===== src/rtl/data_bus_controller_if.sv =====
// Bundles the MEM-stage request/response signals and the data-SRAM port of data_bus_controller.
// mem_ack exists only when DATA_BUS_ACK_EN is defined.
interface data_bus_controller_if #(
    parameter int DATA_WIDTH = 8,
    parameter int ADDR_WIDTH = 16
);
    logic                  ctrl_mem_read;
    logic                  ctrl_mem_write;
    logic [ADDR_WIDTH-1:0] address;
    logic [DATA_WIDTH-1:0] wdata;
    logic [DATA_WIDTH-1:0] rdata;
    logic                  rdata_valid;
    logic                  stall;
    logic                  bus_err;
    logic                  mem_cs;
    logic                  mem_we;
    logic [ADDR_WIDTH-1:0] mem_addr;
    logic [DATA_WIDTH-1:0] mem_wdata;
    logic [DATA_WIDTH-1:0] mem_rdata;
`ifdef DATA_BUS_ACK_EN
    logic                  mem_ack;
`endif

    // Controller side: responds to pipeline requests and drives the SRAM.
    modport slave (
        input  ctrl_mem_read, ctrl_mem_write, address, wdata, mem_rdata,
        output rdata, rdata_valid, stall, bus_err, mem_cs, mem_we, mem_addr, mem_wdata
`ifdef DATA_BUS_ACK_EN
        , input mem_ack
`endif
    );

    // Pipeline and memory side seen from outside the controller.
    modport master (
        output ctrl_mem_read, ctrl_mem_write, address, wdata, mem_rdata,
        input  rdata, rdata_valid, stall, bus_err, mem_cs, mem_we, mem_addr, mem_wdata
`ifdef DATA_BUS_ACK_EN
        , output mem_ack
`endif
    );
endinterface


===== src/rtl/data_bus_controller.sv =====
// data_bus_controller: turns single-cycle MEM-stage load/store requests into a stalled multi-cycle SRAM access.
// Optional DATA_BUS_ACK_EN: access ends on mem_ack with a 255-cycle timeout instead of fixed WAIT_STATES.
module data_bus_controller #(
    parameter int DATA_WIDTH  = 8,
    parameter int ADDR_WIDTH  = 16,
    parameter int WAIT_STATES = 1
) (
    input logic                  clk,
    input logic                  reset,
    data_bus_controller_if.slave bus
);
    typedef enum logic [1:0] {IDLE, ACCESS, DONE} state_e;

    state_e                state_q, state_d;
    logic [ADDR_WIDTH-1:0] addr_q, addr_d;
    logic [DATA_WIDTH-1:0] wdata_q, wdata_d;
    logic [DATA_WIDTH-1:0] rdata_q, rdata_d;
    logic                  rvld_q, rvld_d;
    logic                  err_q, err_d;
    logic                  cs_q, cs_d;
    logic                  we_q, we_d;
    logic                  stall_c;
    logic                  finish;
    logic                  abort;
    logic                  req_rd;
    logic                  req_wr;

`ifdef DATA_BUS_ACK_EN
    // Timeout counts ACCESS cycles without ack; the 255th such cycle aborts.
    localparam logic [7:0] TIMEOUT_LAST = 8'd254;
    logic [7:0] to_q, to_d;
`else
    localparam logic [3:0] WAIT_INIT = 4'(WAIT_STATES);
    logic [3:0] wait_q, wait_d;
`endif

    assign req_rd = bus.ctrl_mem_read;
    assign req_wr = bus.ctrl_mem_write;

    always_comb begin
        finish = 1'b0;
        abort  = 1'b0;
        if (state_q == ACCESS) begin
`ifdef DATA_BUS_ACK_EN
            finish = bus.mem_ack;
            abort  = !bus.mem_ack && (to_q == TIMEOUT_LAST);
`else
            finish = (wait_q == 4'd0);
`endif
        end
    end

    always_comb begin
        state_d = state_q;
        addr_d  = addr_q;
        wdata_d = wdata_q;
        rdata_d = rdata_q;
        rvld_d  = 1'b0;
        err_d   = 1'b0;
        cs_d    = cs_q;
        we_d    = we_q;
        stall_c = 1'b0;
`ifdef DATA_BUS_ACK_EN
        to_d    = to_q;
`else
        wait_d  = wait_q;
`endif
        case (state_q)
            IDLE: begin
                stall_c = req_rd ^ req_wr;
                if (req_rd ^ req_wr) begin
                    state_d = ACCESS;
                    addr_d  = bus.address;
                    wdata_d = bus.wdata;
                    cs_d    = 1'b1;
                    we_d    = req_wr;
`ifdef DATA_BUS_ACK_EN
                    to_d    = 8'd0;
`else
                    wait_d  = WAIT_INIT;
`endif
                end else if (req_rd && req_wr) begin
                    err_d = 1'b1;
                end
            end
            ACCESS: begin
                // Request inputs are not looked at here: a started access always completes.
                stall_c = 1'b1;
                err_d   = abort;
                if (finish || abort) begin
                    state_d = DONE;
                    cs_d    = 1'b0;
                    we_d    = 1'b0;
                end
                if (finish && !we_q) begin
                    rdata_d = bus.mem_rdata;
                    rvld_d  = 1'b1;
                end
`ifdef DATA_BUS_ACK_EN
                if (!finish && !abort) to_d = to_q + 8'd1;
`else
                if (!finish) wait_d = wait_q - 4'd1;
`endif
            end
            DONE: begin
                state_d = IDLE;
            end
            default: begin
                state_d = IDLE;
            end
        endcase
    end

    always_ff @(posedge clk) begin
        if (!reset) begin
            state_q <= IDLE;
            addr_q  <= '0;
            wdata_q <= '0;
            rdata_q <= '0;
            rvld_q  <= 1'b0;
            err_q   <= 1'b0;
            cs_q    <= 1'b0;
            we_q    <= 1'b0;
`ifdef DATA_BUS_ACK_EN
            to_q    <= '0;
`else
            wait_q  <= '0;
`endif
        end else begin
            state_q <= state_d;
            addr_q  <= addr_d;
            wdata_q <= wdata_d;
            rdata_q <= rdata_d;
            rvld_q  <= rvld_d;
            err_q   <= err_d;
            cs_q    <= cs_d;
            we_q    <= we_d;
`ifdef DATA_BUS_ACK_EN
            to_q    <= to_d;
`else
            wait_q  <= wait_d;
`endif
        end
    end

    assign bus.stall       = reset & stall_c;
    assign bus.rdata       = rdata_q;
    assign bus.rdata_valid = rvld_q;
    assign bus.bus_err     = err_q;
    assign bus.mem_cs      = cs_q;
    assign bus.mem_we      = we_q;
    assign bus.mem_addr    = addr_q;
    assign bus.mem_wdata   = wdata_q;
endmodule


===== src/flat_wrapper.sv =====
// flat-port wrapper written by rule: the top's interface ports become plain ports
module data_bus_controller_flat 
#(
    parameter int DATA_WIDTH  = 8,
    parameter int ADDR_WIDTH  = 16,
    parameter int WAIT_STATES = 1
)
  (clk, reset, bus_ctrl_mem_read, bus_ctrl_mem_write, bus_address, bus_wdata, bus_mem_rdata, bus_rdata, bus_rdata_valid, bus_stall, bus_bus_err, bus_mem_cs, bus_mem_we, bus_mem_addr, bus_mem_wdata);
  data_bus_controller_if #(.DATA_WIDTH(DATA_WIDTH), .ADDR_WIDTH(ADDR_WIDTH)) bus_i ();
  input logic clk;
  input logic reset;
  input wire logic [$bits(bus_i.ctrl_mem_read)-1:0] bus_ctrl_mem_read;
  input wire logic [$bits(bus_i.ctrl_mem_write)-1:0] bus_ctrl_mem_write;
  input wire logic [$bits(bus_i.address)-1:0] bus_address;
  input wire logic [$bits(bus_i.wdata)-1:0] bus_wdata;
  input wire logic [$bits(bus_i.mem_rdata)-1:0] bus_mem_rdata;
  output wire logic [$bits(bus_i.rdata)-1:0] bus_rdata;
  output wire logic [$bits(bus_i.rdata_valid)-1:0] bus_rdata_valid;
  output wire logic [$bits(bus_i.stall)-1:0] bus_stall;
  output wire logic [$bits(bus_i.bus_err)-1:0] bus_bus_err;
  output wire logic [$bits(bus_i.mem_cs)-1:0] bus_mem_cs;
  output wire logic [$bits(bus_i.mem_we)-1:0] bus_mem_we;
  output wire logic [$bits(bus_i.mem_addr)-1:0] bus_mem_addr;
  output wire logic [$bits(bus_i.mem_wdata)-1:0] bus_mem_wdata;
  assign bus_i.ctrl_mem_read = bus_ctrl_mem_read;
  assign bus_i.ctrl_mem_write = bus_ctrl_mem_write;
  assign bus_i.address = bus_address;
  assign bus_i.wdata = bus_wdata;
  assign bus_i.mem_rdata = bus_mem_rdata;
  assign bus_rdata = bus_i.rdata;
  assign bus_rdata_valid = bus_i.rdata_valid;
  assign bus_stall = bus_i.stall;
  assign bus_bus_err = bus_i.bus_err;
  assign bus_mem_cs = bus_i.mem_cs;
  assign bus_mem_we = bus_i.mem_we;
  assign bus_mem_addr = bus_i.mem_addr;
  assign bus_mem_wdata = bus_i.mem_wdata;
  data_bus_controller #(.DATA_WIDTH(DATA_WIDTH), .ADDR_WIDTH(ADDR_WIDTH), .WAIT_STATES(WAIT_STATES)) u_core (.clk(clk), .reset(reset), .bus(bus_i));
endmodule

===== config.mk =====
export PLATFORM = ihp-sg13g2
export DESIGN_NAME = data_bus_controller_flat
export DESIGN_NICKNAME = d
export VERILOG_FILES = /design/src/rtl/data_bus_controller_if.sv /design/src/rtl/data_bus_controller.sv /design/src/flat_wrapper.sv
export SDC_FILE = /design/constraint.sdc
export NUM_CORES = 1
export LEC_CHECK = 0
export BUFFER_PORTS_ARGS = -buffer_cell sg13g2_buf_2
export CAP_MARGIN = 20
export CORE_AREA = 25 25 118 112
export CTS_BUF_LIST = sg13g2_buf_8
export DETAILED_ROUTE_END_ITERATION = 8
export DIE_AREA = 0 0 143 137
export PLACE_DENSITY = 0.78
export SLEW_MARGIN = 20
export SYNTH_ARGS = -nofsm -noshare
export SYNTH_HDL_FRONTEND = slang
export SYNTH_SLANG_ARGS = --single-unit

===== constraint.sdc =====
create_clock -name clk -period 3.1 [get_ports clk]
set_input_delay 0.31 -clock clk [delete_from_list [all_inputs] [get_ports clk]]
set_output_delay 0.31 -clock clk [all_outputs]
set_load 0.03 [all_outputs]

==> results of run 1 <==
## per-stage QoR
stage               setup WS [ns]  std cells    util  total power, uW
floorplan                   1.867        202       -            956.5
global placement            1.762        276  0.5623             1014
detailed placement          1.738        276  0.5623             1019
CTS                         1.749        291  0.5942             1382
global route                1.659        291  0.5942             1420
finish                      1.785        291  0.5942             1370
## worst max-delay path by stage
stage | from | endpoint | slack (ns) | cells past startpoint
5_1_grt | u_core.state_q[0] | bus_stall | 1.66 | 4
3_5_place_dp | bus_ctrl_mem_write | u_core.bus.mem_wdata[5] | 1.74 | 6
6_report | u_core.state_q[0] | bus_stall | 1.79 | 4
2_1_floorplan | reset | bus_stall | 1.87 | 4
4_1_cts | u_core.state_q[0] | bus_stall | 1.75 | 4
3_3_place_gp | bus_ctrl_mem_write | u_core.bus.mem_wdata[5] | 1.76 | 6
## per-layer routing
layer,part of all wire,vias to the layer above
Metal5,0,-
Metal4,0.0016,0
Metal3,0.39,4
Metal2,0.61,599
Metal1,-,793
## area by class of cell
cell class | instances | area [um^2]
tie cells | 42 | 304.8
multi-input cells | 109 | 1216
fillers | 423 | 3110
clock buffers | 9 | 212.3
inverters | 1 | 5.443
repair buffers | 82 | 725.8
flip-flops and latches | 42 | 2058
clock inverters | 6 | 32.66
## layout by cell type, fill, tap and decap left out, drive strengths merged
cell and instances:
nor2b 1, or4 1, inv 7, a221oi 1, xor2 1, nand2 12
tiehi 42, a21oi 15, nand2b 10, o21ai 3, and3 1, mux2 24
buf 91, nor2 5, nand3 2, nor3 4, and4 1, dfrbpq 42
nand3b 1, or2 1, and2 26
## sequential cells by signal, summed over array words and instances, names as in the netlist
signal,cells
u_core.bus.mem_addr,16
u_core.bus.mem_wdata,8
u_core.bus.rdata,8
u_core.wait_q,4
u_core.state_q,2
u_core.bus.bus_err,1
u_core.bus.mem_cs,1
u_core.bus.mem_we,1
u_core.bus.rdata_valid,1
## power breakdown
part | switching, uW | internal (uW)
Sequential | 15.8 | 791
Combinational | 107 | 96.8
Clock | 141 | 219
Total | 263 | 1110
## worst max-delay path, cell delays in order (launching register included)
cell and delay, ns:
dfrbpq_1 0.20, nor2b_1 0.26, a21oi_1 0.14, nor2_1 0.10, buf_2 0.14
## cell families (layout without fill, tap and decap cells)
logic type	count (synthesis)	in the layout	share of synthesized area
mux	24	24	0.1288
xor+xnor	1	1	0.004292
flops	42	42	0.6084
other cells	1	42	0.002146
compound gates	19	19	0.05258
buf+inv	9	98	0.03004
simple gates	65	65	0.1738
==> results.cfg, run 1 <==
[drt]
via_count = 1396
drtAntennaViolNets = 0
drtIter0Drc = 56
drc = 0
dr_wl_metal4_um = 11
firstDrtPassIters = 3
drt-total-wl_um = 6869
wl_metal3_um = 2670
avgRoutedWirePerCell_um = 23.60
wl_metal2_um = 4186
via_per_inst = 4.797

[die]
core_region_area_mm2 = 0.007664
fp.dieW_um = 143
die-area_mm2 = 0.01959
ios = 73
std_cell_rows = 22
die_h_um = 137
n_tap_cell = 0
start_util = 0.4413

[clocking]
cts.clk_slew.worst_paths_ns = 0.03
cts-htree-levels = 3
cts_tree = done
hold_buffers = 0
post-cts-setup-buffer-count = 0
cts_root_buf = buf_8
insertion_delay_ns = 0.17
cts_buffers = 9
post_cts_resized = 0
cts_sinks = 42
clk_path_buf_depth = 2

[synthesis]
yosys.area.top_type = dfrbpq_1
syn_area_mm2 = 0.003382
synth_ff_type = dfrbpq_1
synth_cell_type_count = 24
synth_common_cells = 42 x dfrbpq_1, 26 x and2_1, 24 x mux2_1
synth_area_leaders = dfrbpq_1 61%, mux2_1 13%, and2_1 7.0%
yosysSeqAreaShare = 0.6084
yosysTopAreaCellShare = 0.6084
netlist_instances = 161
synth-seq-cells = 42
syn_area_per_cell_um2 = 21.01
yosysMostFrequentCell = dfrbpq_1
ys_warn_count = 1

[timing]
slew_viol_final = 0
finalCritPeriodShare = 0.4241
setup_violations = 0
rsz0062_at_grt = no
max_freq_ghz = 0.7607
finalSetupTns_ns = 0
fin_hold_ws_ns = 0.2930
worst_pin_slew_ns = 0.2555
drv_fanout = 0
final-hold-violation-count = 0
fin_skew_ns = 0.002415
relSlewSlack = 0.8981
layout_min_cycle_time_ns = 1.315

[place]
placedInstanceArea_mm2 = 0.004309
numPortBuffers = 72
dp_hpwl_um = 5564
globalplace.congestion = 0.5203

[global_routing]
grt-busiest-layer = Metal2
grt_pass1_vias = 1477
antenna_found_initial = 0
grt_pass1_wl_um = 10240
grt.overflow.total = 0
gr-usage-metal2 = 0.1300
use_metal4 = 0
grt.metal3_usage = 0.06984
grt_max_degree = 9
grt_usage = 0.04857

[cells_and_area]
nNetsFinal = 323
antenna_cells = 0
drive_above_1_share = 0.2887
design_area_mm2 = 0.004554
area_growth_pct = 34.66

[power_and_ir_drop]
ir_worst_vdd_uv = 1812
powerDensity_mw_per_mm2 = 300.9
cellLeakagePower_uw = 0.2183

[setup_path]
startpoint_type = flip-flop
end_kind = output port
timing.rr.end = u_core.bus.rdata[5]
critical_path_class = reg -> out
reg2reg_slack_ns = 1.86
cp_data_arrival_time_ns = 1.00
worstPathRequired_ns = 2.79
r2r_start = u_core.wait_q[0]
r2r_cells = 6
worstPathMaxFanout = 7

[hold_path]
hold_class = reg -> reg
holdPathEnd = u_core.wait_q[3]
holdPathStages = 2
min_from = u_core.wait_q[3]

[flow_run]
drv_cap = 0

[run_status]
run_status = finished clean
Note: power is estimated with default switching activity, not from simulation.
==> run 2: changes to the inputs <==
- PLACE_DENSITY: 0.78 -> 0.81
- clock period: 3.1 -> 1.2 ns (I/O delays scaled with it)
==> run 2 against run 1 <==
Core utilization grew 0.54 points. Count of clock-buffer cells in the layout is the same. Flip-flop and latch count is the same. Combinational power grew to 2.6 times the previous value. Clock skew shrank 0.0012 ns. Largest cell class unchanged. Clock power grew to 2.5 times the previous value. Worst hold slack lost 0.17 ns. Cell count grew 1.7%. Worst setup slack lost 1.7 ns. Register-to-register slack lost 1.7 ns. Sequential share of layout area shrank 0.41 points. Critical path depth is the same.
==> results.cfg, run 2 (synthesized netlist as in run 1, its figures left out) <==
[drt]
drt-total-wl_um = 6712
via_count = 1384
drtAntennaViolNets = 0
via_per_inst = 4.676
avgRoutedWirePerCell_um = 22.68
firstDrtPassIters = 4
drc = 0
drtIter0Drc = 105

[power_and_ir_drop]
ir_worst_vdd_uv = 6057
cellLeakagePower_uw = 0.2175
powerDensity_mw_per_mm2 = 769.1

[global_routing]
grt_pass1_wl_um = 10170
grt_usage = 0.04852
antenna_found_initial = 0
grt_pass1_vias = 1532
grt_max_degree = 9
grt.overflow.total = 0

[cells_and_area]
drive_above_1_share = 0.2939
antenna_cells = 0
largest_reg_flops = 16
nNetsFinal = 328
area_growth_pct = 35.89
layout_common_cells = 75 x buf_2, 42 x dfrbpq_1, 42 x tiehi, 26 x and2_1, 24 x mux2_1
final_common_cell = buf_2

[die]
die-area_mm2 = 0.01959
fp.dieW_um = 143
die_h_um = 137
ios = 73
std_cell_rows = 22
core_region_area_mm2 = 0.007664
start_util = 0.4413
n_tap_cell = 0

[clocking]
insertion_delay_ns = 0.17
cts_root_buf = buf_8
cts-htree-levels = 3
cts_tree = done
hold_buffers = 0
cts.clk_slew.worst_paths_ns = 0.03
clk_path_buf_depth = 2
cts_buffers = 9
post-cts-setup-buffer-count = 0
post_cts_resized = 0
cts_sinks = 42

[place]
numPortBuffers = 72
place_ws_ns = 0.1238
globalplace.congestion = 0.5095
dp_hpwl_um = 5614

[setup_path]
worstPathMaxFanout = 7
critical_path_class = reg -> out
worstPathRequired_ns = 1.08
cp_data_arrival_time_ns = 0.98
end_kind = output port
startpoint_type = flip-flop

[run_status]
run_status = finished clean

[timing]
setup_violations = 0
finalCritPeriodShare = 0.9160
rsz0062_at_grt = no
drv_fanout = 0
fin_ws_ns = 0.1008
layout_min_cycle_time_ns = 1.099
final-hold-violation-count = 0
finalSetupTns_ns = 0
worst_pin_slew_ns = 0.2499
fin_skew_ns = 0.001220
relSlewSlack = 0.9003
max_freq_ghz = 0.9097
slew_viol_final = 0

[hold_path]
hold_class = in -> reg

[flow_run]
drv_cap = 0
-- run 2: cell count changes in the layout (fill, tap and decap cells not counted), sizes merged --
cell  change
buf       +5
-- run 2: through the flow --
stage | area (um^2) | total power, uW | instances | hold slack (ns) | util
final | 4596 | 3535 | 296 | 0.1238 | 0.5997
after global routing | 4596 | 3691 | 296 | 0.1153 | 0.5997
after CTS | 4596 | 3578 | 296 | 0.1124 | 0.5997
after detailed placement | 4351 | 2641 | 281 | 0.2916 | 0.5677
after global placement | 4351 | 2631 | 281 | 0.2850 | 0.5677
after floorplan | 3680 | 2471 | 202 | 0.2138 | -
-- run 2: worst max-delay path: stages (launching register included) --
cell	delay, ns
dfrbpq_1	0.20
nor2b_1	0.25
a21oi_1	0.14
nor2_1	0.09
buf_2	0.13
-- run 2: final timing paths --
path	from	to	slack [ns]	cells after the start
worst max-delay path	u_core.state_q[0]	bus_stall	0.10	4
worst min-delay path	bus_mem_rdata[2]	u_core.bus.rdata[2]	0.12	3
worst max register to register	u_core.wait_q[0]	u_core.bus.rdata[6]	0.14	5
worst min register to register	u_core.wait_q[3]	u_core.wait_q[3]	0.30	2
-- run 2: per-layer routing --
| layer | vias up | global-route usage | share of wire | wire [um] |
|---|---|---|---|---|
| Metal5 | - | 0 | 0 | 0 |
| Metal4 | 0 | 0.0006878 | 0.013 | 84 |
| Metal3 | 14 | 0.06689 | 0.37 | 2515 |
| Metal2 | 574 | 0.1327 | 0.61 | 4113 |
| Metal1 | 796 | - | - | - |
-- run 2: report_power, final --
part	internal (uW)	switching, uW	total [uW]
sequential	2040	40.4	2080
combinational	259	275	534
clock	565	351	916
total	2870	666	3530
-- run 2: cell type report --
class                           instances  area, um^2
Tie cell                               42       304.8
Clock inverter                          6       32.66
Fill cell                             416        3068
Multi-Input combinational cell        109        1216
Inverter                                1       5.443
Clock buffer                            9       212.3
Sequential cell                        42        2058
Timing Repair Buffer                   87       767.5
==> run 3: changes to the inputs <==
- RECOVER_POWER: unset -> 25
==> run 3 against run 2 <==
Worst setup slack about the same. Non-clock buffer count did not move. Core utilization decreased by 0.45 points. Critical path depth unchanged. Power decreased by 0.31%. Cell count unchanged. Count of clock-buffer cells in the layout is the same. Die area unchanged. Worst hold slack got worse by 0.00087 ns. Final area is 0.75% lower. Critical path type unchanged. Critical endpoint unchanged. Highest routed layer unchanged.
==> results.cfg, run 3 (synthesized netlist as in run 1, its figures left out) <==
[run_status]
run_status = finished clean

[setup_path]
r2r_cells = 5
startpoint_type = flip-flop
critical_path_class = reg -> out
reg2reg_slack_ns = 0.14
cp_data_arrival_time_ns = 0.98
timing.rr.end = u_core.bus.rdata[6]
worstPathRequired_ns = 1.08
end_kind = output port
r2r_start = u_core.wait_q[0]
worstPathMaxFanout = 7

[place]
dp_cells = 281
dp_hpwl_um = 5614
globalplace.congestion = 0.5095
numPortBuffers = 72

[die]
start_util = 0.4413
die_h_um = 137
ios = 73
n_tap_cell = 0
core_region_area_mm2 = 0.007664
die-area_mm2 = 0.01959
fp.dieW_um = 143
std_cell_rows = 22

[drt]
firstDrtPassIters = 4
dr_wl_metal4_um = 83
drtAntennaViolNets = 0
avgRoutedWirePerCell_um = 22.58
wl_metal3_um = 2528
wl_metal2_um = 4074
drt-total-wl_um = 6685
via_count = 1391
drc = 0
drtIter0Drc = 81
via_per_inst = 4.699

[clocking]
clk_path_buf_depth = 2
insertion_delay_ns = 0.17
hold_buffers = 0
cts_sinks = 42
post-cts-setup-buffer-count = 0
cts.clk_slew.worst_paths_ns = 0.03
cts-htree-levels = 3
cts_buffers = 9
cts_tree = done
post_cts_resized = 0
cts_root_buf = buf_8

[global_routing]
grt_pass1_wl_um = 10170
antenna_found_initial = 0
grt_usage = 0.04852
grt.overflow.total = 0
grt_pass1_vias = 1532
grt_max_degree = 9

[timing]
worst_pin_slew_ns = 0.2498
slew_viol_final = 0
final-hold-violation-count = 0
rsz0062_at_grt = no
finalSetupTns_ns = 0
layout_min_cycle_time_ns = 1.099
relSlewSlack = 0.9004
finalCritPeriodShare = 0.9157
drv_fanout = 0
max_freq_ghz = 0.9101
fin_skew_ns = 0.001333
setup_violations = 0

[hold_path]
min_from = bus_mem_rdata[2]
holdPathEnd = u_core.bus.rdata[2]
hold_class = in -> reg
holdPathStages = 3

[cells_and_area]
area_growth_pct = 34.87
drive_above_1_share = 0.2297
largest_reg_flops = 16
final_cells = 296
layout_common_cells = 56 x buf_2, 42 x dfrbpq_1, 42 x tiehi, 31 x buf_1, 26 x and2_1
antenna_cells = 0
nNetsFinal = 328
final_common_cell = buf_2

[flow_run]
drv_cap = 0

[power_and_ir_drop]
powerDensity_mw_per_mm2 = 772.5
ir_worst_vdd_uv = 5196
cellLeakagePower_uw = 0.2178
## run 3: changes by cell type in the layout (fill, tap and decap cells not counted)
cell	delta
buf_1	+19
buf_2	-19
## run 3: metal layers
metal | track usage | part of all wire
Metal2 | 0.1327 | 0.61
Metal3 | 0.06689 | 0.38
Metal4 | 0.0006878 | 0.012
Metal5 | 0 | 0
## run 3: power by group
| group | total [uW] | internal [uW] | switching (uW) |
|---|---|---|---|
| Clock | 916 | 565 | 351 |
| Combinational | 523 | 249 | 275 |
| Sequential | 2080 | 2040 | 39.9 |
## run 3: per-stage QoR
step | power (uW) | util | hold slack [ns] | setup WS (ns) | cell area [um^2]
after floorplan | 2471 | - | 0.2138 | 0.2266 | 3680
after global placement | 2631 | 0.5677 | 0.2850 | 0.1557 | 4351
after detailed placement | 2641 | 0.5677 | 0.2916 | 0.1238 | 4351
after CTS | 3578 | 0.5997 | 0.1124 | 0.09080 | 4596
after global routing | 3680 | 0.5952 | 0.1153 | 0.01458 | 4561
final | 3524 | 0.5952 | 0.1229 | 0.1012 | 4561
## run 3: critical path, stage by stage (launching register included)
cell and delay (ns):
dfrbpq_1 0.20, nor2b_1 0.25, a21oi_1 0.14, nor2_1 0.09
buf_2 0.13
## run 3: final cells by class
cell class	count	area, um^2
multi-input cells	109	1216
clock buffers	9	212.3
clock inverters	6	32.66
inverters	1	5.443
fillers	420	3103
repair buffers	87	733.0
flip-flops and latches	42	2058
tie cells	42	304.8
## run 3: worst max path at each step
stage,slack (ns),start,endpoint
floorplan,0.23,u_core.wait_q[0],u_core.bus.rdata[5]
global placement,0.16,u_core.wait_q[0],u_core.bus.rdata[5]
detailed placement,0.12,bus_ctrl_mem_write,u_core.bus.mem_wdata[5]
CTS,0.09,u_core.state_q[0],bus_stall
global route,0.01,u_core.state_q[0],bus_stall
finish,0.10,u_core.state_q[0],bus_stall
